--- config.mk ---
export PLATFORM = ihp-sg13g2
export DESIGN_NAME = mem_req_ctrl
export DESIGN_NICKNAME = d
export VERILOG_FILES = /design/src/rtl/mem_req_ctrl.sv
export SDC_FILE = /design/constraint.sdc
export NUM_CORES = 1
export LEC_CHECK = 0
export ABC_AREA = 0
export BUFFER_PORTS_ARGS = -buffer_cell sg13g2_buf_2
export CORE_MARGIN = 25
export CORE_UTILIZATION = 33
export CTS_BUF_LIST = sg13g2_buf_8
export CTS_CLUSTER_SIZE = 8
export DETAILED_ROUTE_END_ITERATION = 6
export GPL_ROUTABILITY_DRIVEN = 0
export SLEW_MARGIN = 20
export SYNTH_ARGS = -nofsm -noshare
export SYNTH_HDL_FRONTEND = slang
export SYNTH_SLANG_ARGS = --single-unit
--- constraint.sdc ---
create_clock -name clk -period 1.42 [get_ports clk]
set_clock_uncertainty 0.15 [all_clocks]
set_input_delay 0.284 -clock clk [delete_from_list [all_inputs] [get_ports clk]]
set_output_delay 0.284 -clock clk [all_outputs]
set_load 0.05 [all_outputs]
--- src/rtl/mem_req_ctrl.sv ---
// ---------------------------------------------------------------------------
// mem_req_ctrl
//   Initiator side of the data-memory interface. Takes one read or write
//   request at a time from the core, drives the combinational data memory
//   with a safe address/data/write-enable sequence, captures read data and
//   hands a response back to the consumer.
//
// Ports
//   clk, rst_n            rising-edge clock, asynchronous active-low reset
//   req_valid/req_ready   request handshake (ready only while idle)
//   req_we/addr/wdata     request: 1 = write, word address, write data
//   rsp_valid/rsp_ready   response handshake (valid held until accepted)
//   rsp_rdata, rsp_err    read data (0 for writes/errors), out-of-range flag
//   mem_addr/din/we       registered drive into the data memory
//   mem_dout              combinational read data from the memory
//
// Sequence per in-range request:
//   IDLE -> SETUP (WAIT_CYC cycles) -> ACCESS (1) -> [HOLD (1), writes] -> RESP
// Out-of-range requests skip the memory entirely: IDLE -> RESP with rsp_err.
// WAIT_CYC must lie in 1..15 (the setup counter is 4 bits wide).
// ---------------------------------------------------------------------------
module mem_req_ctrl #(
    parameter int DATA_W    = 16,
    parameter int ADDR_W    = 8,
    parameter int MEM_DEPTH = 8,
    parameter int WAIT_CYC  = 1
) (
    input  logic              clk,
    input  logic              rst_n,
    input  logic              req_valid,
    output logic              req_ready,
    input  logic              req_we,
    input  logic [ADDR_W-1:0] req_addr,
    input  logic [DATA_W-1:0] req_wdata,
    output logic              rsp_valid,
    input  logic              rsp_ready,
    output logic [DATA_W-1:0] rsp_rdata,
    output logic              rsp_err,
    output logic [ADDR_W-1:0] mem_addr,
    output logic [DATA_W-1:0] mem_din,
    output logic              mem_we,
    input  logic [DATA_W-1:0] mem_dout
);

    localparam int CNT_W = 4;
    localparam logic [CNT_W-1:0] CNT_LOAD = CNT_W'(WAIT_CYC - 1);

    typedef enum logic [2:0] {
        IDLE,
        SETUP,
        ACCESS,
        HOLD,
        RESP
    } state_t;

    state_t             state;
    state_t             state_nxt;
    logic [CNT_W-1:0]   cnt;
    logic               op_we;
    logic               accept;
    logic               in_range;

    // Full-width compare: an address such as 8'h88 must not alias onto a
    // real word by dropping its upper bits.
    assign in_range = (int'(req_addr) < MEM_DEPTH);

    // ------------------------------------------------------------------
    // State register
    // ------------------------------------------------------------------
    always_ff @(posedge clk or negedge rst_n) begin
        if (!rst_n) begin
            state <= IDLE;
        end else begin
            state <= state_nxt;
        end
    end

    // ------------------------------------------------------------------
    // Next state and handshake outputs
    // ------------------------------------------------------------------
    always_comb begin
        state_nxt = state;
        accept    = 1'b0;
        req_ready = 1'b0;
        rsp_valid = 1'b0;
        case (state)
            IDLE: begin
                req_ready = 1'b1;
                if (req_valid) begin
                    accept    = 1'b1;
                    state_nxt = in_range ? SETUP : RESP;
                end
            end
            SETUP: begin
                if (cnt == '0) begin
                    state_nxt = ACCESS;
                end
            end
            ACCESS: begin
                state_nxt = op_we ? HOLD : RESP;
            end
            HOLD: begin
                state_nxt = RESP;
            end
            RESP: begin
                rsp_valid = 1'b1;
                if (rsp_ready) begin
                    state_nxt = IDLE;
                end
            end
            default: begin
                state_nxt = IDLE;
            end
        endcase
    end

    // ------------------------------------------------------------------
    // Datapath: request latch, memory drive, response capture
    // ------------------------------------------------------------------
    always_ff @(posedge clk or negedge rst_n) begin
        if (!rst_n) begin
            op_we     <= 1'b0;
            cnt       <= '0;
            mem_addr  <= '0;
            mem_din   <= '0;
            mem_we    <= 1'b0;
            rsp_rdata <= '0;
            rsp_err   <= 1'b0;
        end else begin
            if (accept) begin
                op_we     <= req_we;
                rsp_rdata <= '0;
                rsp_err   <= !in_range;
                // The memory bus is only touched for legal addresses, so an
                // error response leaves mem_addr/mem_din exactly as they were.
                if (in_range) begin
                    mem_addr <= req_addr;
                    mem_din  <= req_wdata;
                    cnt      <= CNT_LOAD;
                end
            end

            if (state == SETUP && cnt != '0) begin
                cnt <= cnt - 1'b1;
            end

            // Write enable is a one-cycle registered pulse covering ACCESS.
            // Address and data were settled during SETUP and stay put
            // through HOLD, so the address never moves while we is high.
            mem_we <= (state == SETUP) && (cnt == '0) && op_we;

            if (state == ACCESS && !op_we) begin
                rsp_rdata <= mem_dout;
            end
        end
    end

endmodule

--- ihp-sg13g2_excerpts/config.mk ---
# Excerpt of ihp-sg13g2/config.mk
# A value set with ?= is a default, which the design's own settings replace.
export DONT_USE_CELLS += \
sg13g2_lgcp_1 \
sg13g2_sighold \
sg13g2_slgcp_1 \
sg13g2_dfrbp_2
export IO_PLACER_V ?= Metal2
export IO_PLACER_H ?= Metal3
export MIN_ROUTING_LAYER    ?= Metal2
export MAX_ROUTING_LAYER    ?= Metal5
--- ihp-sg13g2_excerpts/tech.lef ---
# Excerpt of ihp-sg13g2/lef/sg13g2_tech.lef
LAYER Metal1
  TYPE ROUTING ;
  DIRECTION HORIZONTAL ;
  PITCH 0.42 ;
  WIDTH 0.16 ;
END Metal1
LAYER Metal2
  TYPE ROUTING ;
  DIRECTION VERTICAL ;
  PITCH 0.48 ;
  WIDTH 0.20 ;
END Metal2
LAYER Metal3
  TYPE ROUTING ;
  DIRECTION HORIZONTAL ;
  PITCH 0.42 ;
  WIDTH 0.20 ;
END Metal3
LAYER Metal4
  TYPE ROUTING ;
  DIRECTION VERTICAL ;
  PITCH 0.48 ;
  WIDTH 0.20 ;
END Metal4
LAYER Metal5
  TYPE ROUTING ;
  DIRECTION HORIZONTAL ;
  PITCH 0.42 ;
  WIDTH 0.20 ;
END Metal5
# Excerpt of ihp-sg13g2/lef/sg13g2_stdcell.lef
SITE CoreSite
  CLASS CORE ;
  SIZE 0.48 BY 3.78 ;
END CoreSite
--- ihp-sg13g2_excerpts/setRC.tcl ---
# Excerpt of ihp-sg13g2/setRC.tcl
# kohm/um and pF/um, for estimates until the routed wires are extracted.
set_layer_rc -layer Metal2 -resistance 2.53519E-03 -capacitance 1.69121E-04
set_layer_rc -layer Metal3 -resistance 1.54329E-03 -capacitance 1.82832E-04
set_layer_rc -layer Metal4 -resistance 6.31424E-04 -capacitance 1.66454E-04
set_layer_rc -layer Metal5 -resistance 6.84051E-04 -capacitance 8.57431E-05
set_wire_rc -signal -resistance 2.07259E-03 -capacitance 1.73072E-04
set_wire_rc -clock -resistance 2.48603E-03 -capacitance 1.44812E-04
--- ihp-sg13g2_excerpts/cells.lib ---
/* Excerpt of the cell library that the flow read, with its values unchanged. It holds, for a
   selection of cell families, the type with the most instances after synthesis of the first run. It
   also covers part of the worst setup path after synthesis of the first run. Some of that path's
   arcs have their delay table, with only the index points near the path's slews and loads. Of an
   arc's conditions, only those that set its delay on the path are kept. Further tables are
   examples, with their first few index points only. Other cells, attributes and tables are omitted.
   */
/* ihp-sg13g2/lib/sg13g2_stdcell_typ_1p20V_25C.lib */
library (sg13g2_stdcell_typ_1p20V_25C) {
  delay_model : table_lookup;
  capacitive_load_unit (1,pf);
  leakage_power_unit : "1pW";
  time_unit : "1ns";
  voltage_unit : "1V";
  nom_temperature : 25;
  nom_voltage : 1.2;
  operating_conditions (sg13g2_stdcell_typ_1p20V_25C) {
    process : 1;
    temperature : 25;
    voltage : 1.2;
  }
  lu_table_template (TIMING_DELAY_7x7ds1) {
    variable_1 : input_net_transition;
    variable_2 : total_output_net_capacitance;
  }
  power_lut_template (passive_POWER_7x1ds1) {
    variable_1 : input_transition_time;
  }
  cell (sg13g2_a21o_1) {
    area : 12.7008;
    pin (X) {
      direction : "output";
      function : "((A1*A2)+B1)";
      timing () {
        related_pin : "A2";
        timing_sense : positive_unate;
        timing_type : combinational;
        when : "!B1";
        cell_fall (TIMING_DELAY_7x7ds1) {
          index_1 ("0.0186, 0.0966, 0.174");
          index_2 ("0.001, 0.0234");
          values ( \
            "0.100553, 0.165033", \
            "0.131804, 0.196942", \
            "0.153553, 0.220067" \
          );
        }
      }
    }
    pin (A1) {
      direction : "input";
      capacitance : 0.00271758;
    }
    pin (A2) {
      direction : "input";
      capacitance : 0.00280734;
    }
    pin (B1) {
      direction : "input";
      capacitance : 0.00263163;
    }
  }
  cell (sg13g2_buf_2) {
    area : 9.072;
    pin (X) {
      direction : "output";
      function : "A";
      timing () {
        related_pin : "A";
        timing_sense : positive_unate;
        timing_type : combinational;
        cell_fall (TIMING_DELAY_7x7ds1) {
          index_1 ("0.0966, 0.174");
          index_2 ("0.001, 0.0468");
          values ( \
            "0.0973287, 0.160149", \
            "0.121182, 0.185907" \
          );
        }
      }
    }
    pin (A) {
      direction : "input";
      capacitance : 0.00261926;
    }
  }
  cell (sg13g2_dfrbpq_1) {
    area : 48.9888;
    cell_leakage_power : 510.516;
    pin (Q) {
      direction : "output";
      function : "IQ";
      timing () {
        related_pin : "CLK";
        timing_sense : non_unate;
        timing_type : rising_edge;
        cell_fall (TIMING_DELAY_7x7ds1) {
          index_1 ("0.0186, 0.0966");
          index_2 ("0.001, 0.0234, 0.039");
          values ( \
            "0.154285, 0.209118, 0.243731", \
            "0.191894, 0.246853, 0.281603" \
          );
        }
      }
    }
    pin (CLK) {
      direction : "input";
      capacitance : 0.00276968;
      internal_power () {
        rise_power (passive_POWER_7x1ds1) {
          index_1 ("0.0186, 0.0966, 0.174");
          values ( \
            "0.0110468, 0.0106605, 0.0106869" \
          );
        }
      }
    }
    pin (D) {
      direction : "input";
      capacitance : 0.00141962;
    }
    pin (RESET_B) {
      direction : "input";
      capacitance : 0.00508666;
    }
    ff (IQ,IQN) {
      clear : "RESET_B'";
      clocked_on : "CLK";
      next_state : "D";
    }
  }
  cell (sg13g2_inv_1) {
    area : 5.4432;
    cell_leakage_power : 63.0032;
    pin (Y) {
      direction : "output";
      function : "!(A)";
    }
    pin (A) {
      direction : "input";
      capacitance : 0.00286745;
    }
  }
  cell (sg13g2_mux2_1) {
    area : 18.144;
    cell_leakage_power : 246.339;
    pin (X) {
      direction : "output";
      function : "(!S*A0)+(S*A1)";
    }
    pin (A0) {
      direction : "input";
      capacitance : 0.00278055;
    }
    pin (A1) {
      direction : "input";
      capacitance : 0.00288461;
    }
    pin (S) {
      direction : "input";
      capacitance : 0.00505031;
    }
  }
  cell (sg13g2_nand3_1) {
    area : 9.072;
    cell_leakage_power : 87.1848;
    pin (Y) {
      direction : "output";
      function : "!(A*B*C)";
    }
    pin (A) {
      direction : "input";
      capacitance : 0.00287977;
    }
    pin (B) {
      direction : "input";
      capacitance : 0.00300949;
    }
    pin (C) {
      direction : "input";
      capacitance : 0.00297917;
    }
  }
  cell (sg13g2_nand4_1) {
    area : 10.8864;
    pin (Y) {
      direction : "output";
      function : "!(A*B*C*D)";
      timing () {
        related_pin : "C";
        timing_sense : negative_unate;
        timing_type : combinational;
        cell_fall (TIMING_DELAY_7x7ds1) {
          index_1 ("0.3294, 0.6408");
          index_2 ("0.001, 0.0234");
          values ( \
            "0.149237, 0.359991", \
            "0.184844, 0.43981" \
          );
        }
      }
    }
    pin (A) {
      direction : "input";
      capacitance : 0.00287103;
    }
    pin (B) {
      direction : "input";
      capacitance : 0.00301034;
    }
    pin (C) {
      direction : "input";
      capacitance : 0.00302907;
    }
    pin (D) {
      direction : "input";
      capacitance : 0.00299934;
    }
  }
  cell (sg13g2_nor3_2) {
    area : 16.3296;
    pin (Y) {
      direction : "output";
      function : "!(A+B+C)";
      timing () {
        related_pin : "A";
        timing_sense : negative_unate;
        timing_type : combinational;
        cell_rise (TIMING_DELAY_7x7ds1) {
          index_1 ("0.0186, 0.0966");
          index_2 ("0.0468, 0.078, 0.1296");
          values ( \
            "0.274513, 0.411829, 0.638429", \
            "0.301871, 0.439684, 0.66699" \
          );
        }
      }
    }
    pin (A) {
      direction : "input";
      capacitance : 0.00575969;
    }
    pin (B) {
      direction : "input";
      capacitance : 0.0057518;
    }
    pin (C) {
      direction : "input";
      capacitance : 0.00557185;
    }
  }
}
# The excerpt's cells in the synthesized netlist of the first run
# synth_cells_by_type
cell_type,n,area_um2
dfrbpq_1,50,2449.4
mux2_1,21,381.0
nand3_1,21,190.5
inv_1,21,114.3
buf_2,2,18.1
nor3_2,1,16.3
a21o_1,1,12.7
nand4_1,1,10.9
other types (18),56,542.4
all cells,174,3735.8

# Slew, load and delay along the worst setup path after synthesis of the first run
# Ideal clock, no wire load.
# synth_launch
kind,register to register
launch_clk_at_ns,0.0000
# synth_arcs
cell_type,pins,edges,input_slew_ns,output_load_pF,cell_delay_ns
dfrbpq_1,CLK to Q,rise to fall,0.0000,0.0206,0.1933
nor3_2,A to Y,fall to rise,0.0707,0.0591,0.3470
nand4_1,C to Y,rise to fall,0.3962,0.0026,0.1724
buf_2,A to X,fall to fall,0.1046,0.0145,0.1184
buf_8,A to X,fall to fall,0.0378,0.0457,0.0880
mux2_1,A1 to X,fall to fall,0.0331,0.0028,0.1088
a21o_1,A2 to X,fall to fall,0.0349,0.0014,0.1083
# synth_path_end
arrival_ns,1.1362
required_time_ns,1.1510
slack_ns,0.0148

==> results of run 1 <==
-- through the flow --
stage          cells    util  area, sq um
3_3_place_gp     279  0.4315         4650
6_report         294  0.4542         4895
3_5_place_dp     279  0.4315         4650
2_1_floorplan    174       -         3736
5_1_grt          294  0.4542         4895
4_1_cts          294  0.4542         4895
-- routing by layer --
metal   routed length, um  share of wire
Metal5                  0              0
Metal4                  5        0.00061
Metal3               4034           0.49
Metal2               4161           0.51
-- worst reg2reg max path: stages (launching register included) --
cell	delay (ns)
sg13g2_dfrbpq_1	0.23
sg13g2_nor3_2	0.19
sg13g2_nand4_1	0.17
sg13g2_buf_4	0.13
sg13g2_buf_1	0.14
sg13g2_mux2_1	0.16
-- cell type report --
| class | count | area [sq um] | share of cell area |
|---|---|---|---|
| flip-flops and latches | 50 | 2449 | 0.5004 |
| multi-input cells | 94 | 1080 | 0.2205 |
| repair buffers | 114 | 1007 | 0.2057 |
| clock buffers | 9 | 212.3 | 0.04337 |
| inverters | 21 | 114.3 | 0.02335 |
| clock inverters | 6 | 32.66 | 0.006672 |
-- sequential cells by signal, indices dropped and copies added (netlist names) --
name       count
mem_addr       8
op_we          1
state          3
mem_din       16
rsp_err        1
rsp_rdata     16
mem_we         1
cnt            4
-- synth_stat cells --
| cell | n | area share |
|---|---|---|
| sg13g2_a21o_1 | 1 | 0.0034 |
| sg13g2_a21oi_1 | 3 | 0.0073 |
| sg13g2_a22oi_1 | 2 | 0.0058 |
| sg13g2_and2_1 | 8 | 0.019 |
| sg13g2_and3_1 | 1 | 0.0034 |
| sg13g2_buf_1 | 5 | 0.0097 |
| sg13g2_buf_2 | 2 | 0.0049 |
| sg13g2_buf_4 | 1 | 0.0039 |
| sg13g2_buf_8 | 1 | 0.0063 |
| sg13g2_dfrbpq_1 | 50 | 0.66 |
| sg13g2_inv_1 | 21 | 0.031 |
| sg13g2_mux2_1 | 21 | 0.10 |
| sg13g2_nand2_1 | 2 | 0.0039 |
| sg13g2_nand2_2 | 1 | 0.0029 |
| sg13g2_nand2b_1 | 2 | 0.0049 |
| sg13g2_nand3_1 | 21 | 0.051 |
| sg13g2_nand4_1 | 1 | 0.0029 |
| sg13g2_nor2_1 | 2 | 0.0039 |
| sg13g2_nor2b_1 | 2 | 0.0049 |
| sg13g2_nor3_1 | 4 | 0.0097 |
| sg13g2_nor3_2 | 1 | 0.0044 |
| sg13g2_nor4_2 | 1 | 0.0058 |
| sg13g2_o21ai_1 | 18 | 0.044 |
| sg13g2_or2_1 | 1 | 0.0024 |
| sg13g2_or3_1 | 1 | 0.0034 |
| sg13g2_or4_1 | 1 | 0.0039 |
-- power groups by stage --
stage	sequential, W	clock [W]	combinational [W]
3_5_place_dp	0.00211	0	0.000448
3_3_place_gp	0.00211	0	0.000444
6_report	0.00209	0.000824	0.000441
2_1_floorplan	0.00225	0	0.000114
4_1_cts	0.00209	0.000853	0.000450
5_1_grt	0.00210	0.000918	0.000471
-- final timing paths --
check / from / to / slack [ns] / cells after the start
max in group asynchronous: rst_n / op_we$_DFFE_PN0P_ / 0.57 / 3
worst max-delay path: state[2]$_DFFE_PN0P_ / mem_din[15]$_DFFE_PN0P_ / 0.13 / 5
worst min register to register: mem_addr[6]$_DFFE_PN0P_ / mem_addr[6]$_DFFE_PN0P_ / 0.12 / 1
min in group asynchronous: rst_n / mem_din[9]$_DFFE_PN0P_ / 0.20 / 1
worst min-delay path: mem_addr[6]$_DFFE_PN0P_ / mem_addr[6]$_DFFE_PN0P_ / 0.12 / 1
worst max register to register: state[2]$_DFFE_PN0P_ / mem_din[15]$_DFFE_PN0P_ / 0.13 / 5
-- cell families after synthesis --
group,count (synthesis),share of synthesized area
DFF,50,0.6557
and+or+nand+nor,49,0.1268
buffers and inverters,30,0.05537
AOI/OAI and AO/OA,24,0.06020
muxes,21,0.1020
==> impl_metrics.tcl, run 1 <==
set metrics [dict create \
    number_of_buffers_inserted_by_post_cts_setup_repair 0 \
    min_path_type "reg -> reg" \
    drt_first_iter_violations 46 \
    critical-path-max-stage-delay_ns 0.23 \
    boundaryPins 89 \
    ys_ff_latch 50 \
    finalHoldViolCount 0 \
    fill_cells 662 \
    ctsRootBufferMaster "sg13g2_buf_8" \
    insertedDiodeCount 0 \
    antenna_found_initial 0 \
    crit_family "simple AND/OR/NAND/NOR gates" \
    coreArea_sq_mm 0.01078 \
    syn-mean-instance-area_sq_um 21.47 \
    final.setup.worst_slack_ns 0.1313 \
    maxCapViolations 0 \
    cts-hold-fix-buffers 0 \
    finalCriticalPeriod_ns 1.289 \
    pwr-share-seq 0.623 \
    drc 0 \
    cts.reportedPaths.clkPinSlew_ns 0.03 \
    critPathCaptureType "flip-flop" \
    design.final.nets 335 \
    cts_tree "built" \
    final_min_period_over_clock_period 0.9075 \
    fp.dieW_um 156.4 \
    num_rows 27 \
    p_total_w 0.003355 \
    global_route.overflow_total 0 \
    setup-tns-final_ns 0 \
    inserted_clock_buffers 9 \
    timing.hold.ws_ns 0.1216 \
    nWellTaps 0 \
    grt_pass1_wl_um 12050 \
    worst-path-buf-inv 2 \
    slew_of_the_pin_with_the_lowest_slew_margin_ns 0.2209 \
    grt.metal4_usage 0 \
    synth_seq_area_share 0.6557 \
    num_vias 1537 \
    cp_slowest_cell "sg13g2_dfrbpq_1" \
    worst_skew_pair.late_latency_ns 0.17 \
    die_h_um 156.4 \
    clockPowerShare 0.246 \
    clock-sinks 50 \
    crit_required_ns 1.33 \
    timing.critical_path.cells "nor3_2, nand4_1, buf_4, buf_1, mux2_1" \
    dpl_worst_slack_ns 0.03262 \
    cell_count_after_synthesis 174 \
    detailedRoute.firstPassIterationCount 4 \
    cts-htree-levels 3 \
    viasPerCell 5.228 \
    setup-violations-final 0 \
    grt_util_metal3 0.08172 \
    wl_per_cell_um 27.89 \
    max_clock_freq_mhz 776.0 \
    critical_path_peak_fanout 8 \
    synth_cell_types 26 \
    timing.critical_path.from_type "flip-flop" \
    largest_vdd_supply_drop_uv 4570 \
    mappedNetlistArea_sq_mm 0.003736 \
    grt_setup_unrepaired "no" \
    run_status "completed" \
    timing.slew.headroom 0.9119 \
    grt-busiest-layer "Metal2" \
    largest_net_degree_at_the_start_of_global_routing 9 \
    dp.final_hpwl_um 6800 \
    criticalPathCategory "reg -> reg" \
    first_global_vias 1708 \
    io_buffer_count 88 \
    worstPathArrival_ns 1.19 \
    layout.cells.most_common "sg13g2_buf_2" \
    syn_nets 219 \
    totalWireLength_um 8201 \
    power_switching_share 0.2002 \
    cts-root-to-sink-buffers 2 \
    fanout_violations 0 \
    relative_area_change_from_synthesis_to_final_layout_pct 31.03 \
    grt.total_usage 0.04628 \
    leakage_nw 393.7 \
    share_of_layout_cells_above_drive_strength_1 0.3571 \
    synth_warnings 1 \
    power_density_over_cell_area_mw_per_mm2 685.4 \
    comb_power_share 0.132 \
    die_area_sq_mm 0.02446 \
    mostFrequentLayoutCells "sg13g2_buf_2, sg13g2_dfrbpq_1, sg13g2_inv_1" \
    globalRoutemetal2Util 0.1058 \
    report.final.slew_viol_count 0 \
    p_switching_w 0.0006717 \
    detail-route-antenna-nets 0 \
    p_int_w 0.002683 \
    start_util 0.3466 \
    cts_repair_resized_insts 0 \
]
Power figures use the tool's default switching activity.
==> inputs of run 2 (changes only) <==
- clock period: 1.42 -> 1.35 ns (I/O delays scaled with it)
==> impl_metrics.tcl, run 2 (synthesis gave the netlist of run 1 again) <==
set metrics [dict create \
    global_route.overflow_total 0 \
    pwr-share-seq 0.621 \
    wl_per_cell_um 29.12 \
    insertedDiodeCount 0 \
    critical_path_peak_fanout 6 \
    start_util 0.3466 \
    die_area_sq_mm 0.02446 \
    relative_area_change_from_synthesis_to_final_layout_pct 30.60 \
    comb_power_share 0.131 \
    fp.dieW_um 156.4 \
    timing.critical_path.cells "inv_1, nor3_1, buf_2" \
    criticalPathCategory "reg -> out" \
    cts-htree-levels 3 \
    crit_required_ns 0.93 \
    cts.reportedPaths.clkPinSlew_ns 0.03 \
    report.final.slew_viol_count 0 \
    power_density_over_cell_area_mw_per_mm2 725.3 \
    layout.cells.non_filler 291 \
    design.final.nets 331 \
    power_switching_share 0.2016 \
    leakage_nw 395.6 \
    ctsRootBufferMaster "sg13g2_buf_8" \
    fanout_violations 0 \
    numPlacedInstances 275 \
    clock-sinks 50 \
    worst_skew_pair.late_latency_ns 0.17 \
    run_status "completed" \
    num_rows 27 \
    highest_signal_layer_in_the_routed_design "Metal4" \
    first_global_vias 1756 \
    largest_vdd_supply_drop_uv 4848 \
    antenna_found_initial 0 \
    inserted_clock_buffers 9 \
    routedLengthmetal2_um 4304 \
    timing.slew.headroom 0.9075 \
    drc 0 \
    min_path_type "in -> reg" \
    finalHoldViolCount 0 \
    cts-hold-fix-buffers 0 \
    largestRegisters "mem_din x16, rsp_rdata x16, mem_addr x8" \
    num_vias 1562 \
    grt.total_usage 0.04833 \
    timing.critical_path.from_type "flip-flop" \
    cts_repair_resized_insts 0 \
    critPathCaptureType "output pin" \
    metal3_wirelength_um 4133 \
    coreArea_sq_mm 0.01078 \
    die_h_um 156.4 \
    placement_cell_area_sq_mm 0.004629 \
    p_int_w 0.002825 \
    largest_net_degree_at_the_start_of_global_routing 9 \
    number_of_buffers_inserted_by_post_cts_setup_repair 0 \
    p_switching_w 0.0007134 \
    postLayoutCellArea_sq_mm 0.004879 \
    final_min_period_over_clock_period 0.8979 \
    drt_first_iter_violations 54 \
    detailroute.wirelength.metal4_um 37 \
    cp_slowest_cell "sg13g2_dfrbpq_2" \
    nWellTaps 0 \
    boundaryPins 89 \
    max_clock_freq_mhz 824.9 \
    slew_of_the_pin_with_the_lowest_slew_margin_ns 0.2319 \
    cts_tree "built" \
    detailedRoute.firstPassIterationCount 4 \
    clockPowerShare 0.248 \
    worstPathArrival_ns 0.79 \
    grt_pass1_wl_um 12560 \
    io_buffer_count 88 \
    maxCapViolations 0 \
    mostFrequentLayoutCells "sg13g2_buf_2, sg13g2_dfrbpq_1, sg13g2_inv_1" \
    cts-root-to-sink-buffers 2 \
    setup-violations-final 0 \
    detail-route-antenna-nets 0 \
    layout.cells.most_common "sg13g2_buf_2" \
    critical-path-max-stage-delay_ns 0.22 \
    share_of_layout_cells_above_drive_strength_1 0.3746 \
    viasPerCell 5.368 \
    totalWireLength_um 8475 \
    dp.final_hpwl_um 6938 \
    finalCriticalPeriod_ns 1.212 \
    grt_setup_unrepaired "no" \
]
## run 2: cell types whose count changed in the layout (fill, tap and decap cells not counted)
cell and change:
sg13g2_inv_1 +1, sg13g2_dfrbpq_2 +2, sg13g2_buf_2 +2, sg13g2_buf_1 -6
sg13g2_dfrbpq_1 -2
## run 2: critical path, delay by kind of cell (launching register included)
kind	cells	cell delay, ns
simple gates	1	0.14
buf+inv	2	0.26
flops	1	0.22
## run 2: cell type report
type | count | area, sq um
Fill cell | 658 | 5899
Sequential cell | 50 | 2453
Multi-Input combinational cell | 94 | 1080
Timing Repair Buffer | 110 | 981.6
Clock buffer | 9 | 212.3
Inverter | 21 | 114.3
Clock inverter | 7 | 38.10
## run 2: power by group through the flow
stage / Combinational, W / Sequential, W / Clock [W]
after global placement: 0.000468 / 0.00222 / 0
after floorplan: 0.000120 / 0.00237 / 0
after CTS: 0.000472 / 0.00220 / 0.000901
after detailed placement: 0.000471 / 0.00222 / 0
after global routing: 0.000498 / 0.00221 / 0.000964
final: 0.000463 / 0.00220 / 0.000877
## run 2: path summary, 6_finish.rpt
kind                       slack, ns                  endpoint                    start  depth (start not counted)
min in group asynchronous       0.15  rsp_rdata[2]$_DFFE_PN0P_                    rst_n                          1
max                             0.14                 rsp_valid     state[2]$_DFFE_PN0P_                          3
max reg2reg                     0.17    mem_din[7]$_DFFE_PN0P_     state[2]$_DFFE_PN0P_                          5
min                             0.12  rsp_rdata[8]$_DFFE_PN0P_              mem_dout[8]                          3
max in group asynchronous       0.53    mem_din[8]$_DFFE_PN0P_                    rst_n                          3
min reg2reg                     0.12   mem_addr[3]$_DFFE_PN0P_  mem_addr[3]$_DFFE_PN0P_                          1
## run 2: routing by layer
metal,vias to the layer above,track usage
Metal1,859,-
Metal2,693,0.1139
Metal3,10,0.08273
Metal4,0,0
Metal5,-,0
## run 2: per-stage QoR
| stage | setup WS, ns | total power (W) | utilization | setup TNS (ns) | hold slack, ns |
|---|---|---|---|---|---|
| 2_1_floorplan | -0.01017 | 0.002492 | - | -0.01017 | 0.1166 |
| 3_3_place_gp | 0.04860 | 0.002686 | 0.4295 | 0 | 0.1191 |
| 3_5_place_dp | 0.009945 | 0.002689 | 0.4295 | 0 | 0.1165 |
| 4_1_cts | 0.1246 | 0.003574 | 0.4527 | 0 | 0.1049 |
| 5_1_grt | 0.05293 | 0.003671 | 0.4527 | 0 | 0.1067 |
| 6_report | 0.1378 | 0.003538 | 0.4527 | 0 | 0.1157 |
==> inputs of run 3 (changes only) <==
==> constraint.sdc (replaced) <==
create_clock -name clk -period 1.35 [get_ports clk]
set_clock_uncertainty 0.15 [all_clocks]
set_input_delay 0.0675 -clock clk [delete_from_list [all_inputs] [get_ports clk]]
set_output_delay 0.0675 -clock clk [all_outputs]
set_load 0.05 [all_outputs]
==> impl_metrics.tcl, run 3 (synthesis gave the netlist of run 1 again) <==
set metrics [dict create \
    run_status "completed" \
    min_path_type "in -> reg" \
    largest_vdd_supply_drop_uv 14580 \
    crit_family "buffers and inverters" \
    cts_tree "built" \
    critical-path-max-stage-delay_ns 0.22 \
    die_h_um 156.4 \
    detailedRoute.firstPassIterationCount 3 \
    dpl_worst_slack_ns 0.07261 \
    grt_pass1_wl_um 12820 \
    criticalPathCategory "reg -> reg" \
    drt_first_iter_violations 81 \
    fp.dieW_um 156.4 \
    grt.total_usage 0.04986 \
    report.final.slew_viol_count 0 \
    drc 0 \
    first_global_vias 1844 \
    nWellTaps 0 \
    cts-root-to-sink-buffers 2 \
    wl_per_cell_um 26.83 \
    layout.cells.most_common "sg13g2_buf_2" \
    timing.critical_path.from_type "flip-flop" \
    leakage_nw 375.4 \
    maxCapViolations 0 \
    mostFrequentLayoutCells "sg13g2_buf_2, sg13g2_dfrbpq_1, sg13g2_dlygate4sd3_1" \
    critPathCaptureType "flip-flop" \
    coreArea_sq_mm 0.01078 \
    max_clock_freq_mhz 824.8 \
    largestRegisters "mem_din x16, rsp_rdata x16, mem_addr x8" \
    grt_setup_unrepaired "no" \
    io_buffer_count 88 \
    critical_path_peak_fanout 8 \
    design.final.nets 367 \
    timing.hold.ws_ns 0.02522 \
    fanout_violations 0 \
    power_density_over_cell_area_mw_per_mm2 658.3 \
    timing.critical_path.cells "nor3_2, nand4_1, buf_1, buf_2, mux2_1" \
    boundaryPins 89 \
    ctsRootBufferMaster "sg13g2_buf_8" \
    cts-htree-levels 3 \
    cp_slowest_cell "sg13g2_dfrbpq_1" \
    cts.reportedPaths.clkPinSlew_ns 0.03 \
    viasPerCell 5.122 \
    postLayoutCellArea_sq_mm 0.005472 \
    final.setup.worst_slack_ns 0.1376 \
    crit_required_ns 1.25 \
    worstPathArrival_ns 1.12 \
    antenna_found_initial 0 \
    relative_area_change_from_synthesis_to_final_layout_pct 46.48 \
    dp.final_hpwl_um 6711 \
    worst-path-buf-inv 2 \
    share_of_layout_cells_above_drive_strength_1 0.3303 \
    worst_skew_pair.late_latency_ns 0.17 \
    largest_net_degree_at_the_start_of_global_routing 9 \
    setup-tns-final_ns 0 \
    final_min_period_over_clock_period 0.8981 \
    slew_of_the_pin_with_the_lowest_slew_margin_ns 0.2141 \
    inserted_clock_buffers 9 \
    global_route.overflow_total 0 \
    timing.slew.headroom 0.9146 \
    insertedDiodeCount 0 \
    num_vias 1675 \
    num_rows 27 \
    finalCriticalPeriod_ns 1.212 \
    die_area_sq_mm 0.02446 \
    finalHoldViolCount 0 \
    placement_cell_area_sq_mm 0.004600 \
    start_util 0.3466 \
    setup-violations-final 0 \
    totalWireLength_um 8773 \
    detail-route-antenna-nets 0 \
    clock-sinks 50 \
]
[run 3: final timing paths]
kind,start,endpoint,slack (ns),depth (start not counted)
worst min-delay path,req_addr[6],state[2]$_DFFE_PN0P_,0.03,4
worst max register to register,state[1]$_DFFE_PN0P_,mem_addr[2]$_DFFE_PN0P_,0.14,5
worst min register to register,mem_addr[6]$_DFFE_PN0P_,mem_addr[6]$_DFFE_PN0P_,0.12,1
worst max-delay path,state[1]$_DFFE_PN0P_,mem_addr[2]$_DFFE_PN0P_,0.14,5
max in group asynchronous,rst_n,mem_din[8]$_DFFE_PN0P_,0.35,4
min in group asynchronous,rst_n,state[0]$_DFFE_PN0P_,0.33,2
[run 3: where the power goes]
group	switching, W	internal (W)
Combinational	0.000310	0.000220
Clock	0.000369	0.000506
Sequential	0.0000424	0.00216
Total	0.000721	0.00288
[run 3: metal layers]
layer | global-route usage | wire length [um] | vias up
Metal5 | 0 | 0 | -
Metal4 | 0 | 35 | 0
Metal3 | 0.08070 | 3967 | 6
Metal2 | 0.1235 | 4770 | 732
Metal1 | - | - | 937
[run 3: repair_timing]
item                                    4_1_cts  5_1_grt
resized for setup                             0        1
endpoints found under the setup margin        0        1
hold buffers                                 38        0
setup buffers                                 0        0
endpoints found under the hold margin        39        0
[run 3: final cells by class]
class	count	area [sq um]
Fill cell	605	5305
Sequential cell	50	2453
Timing Repair Buffer	146	1575
Multi-Input combinational cell	94	1080
Clock buffer	9	212.3
Inverter	21	114.3
Clock inverter	7	38.10
[run 3: through the flow]
step / cells / total power (W) / util
after global routing: 327 / 0.003743 / 0.5077
final: 327 / 0.003603 / 0.5077
after detailed placement: 273 / 0.002684 / 0.4268
after global placement: 273 / 0.002681 / 0.4268
after floorplan: 174 / 0.002492 / -
after CTS: 327 / 0.003629 / 0.5076
[run 3: worst min-delay path: cells and delay by family]
family | cells | cell delay [ns]
AO/OA/AOI/OAI | 1 | 0.07
buffers and inverters | 2 | 0.10
AND/OR/NAND/NOR | 1 | 0.08
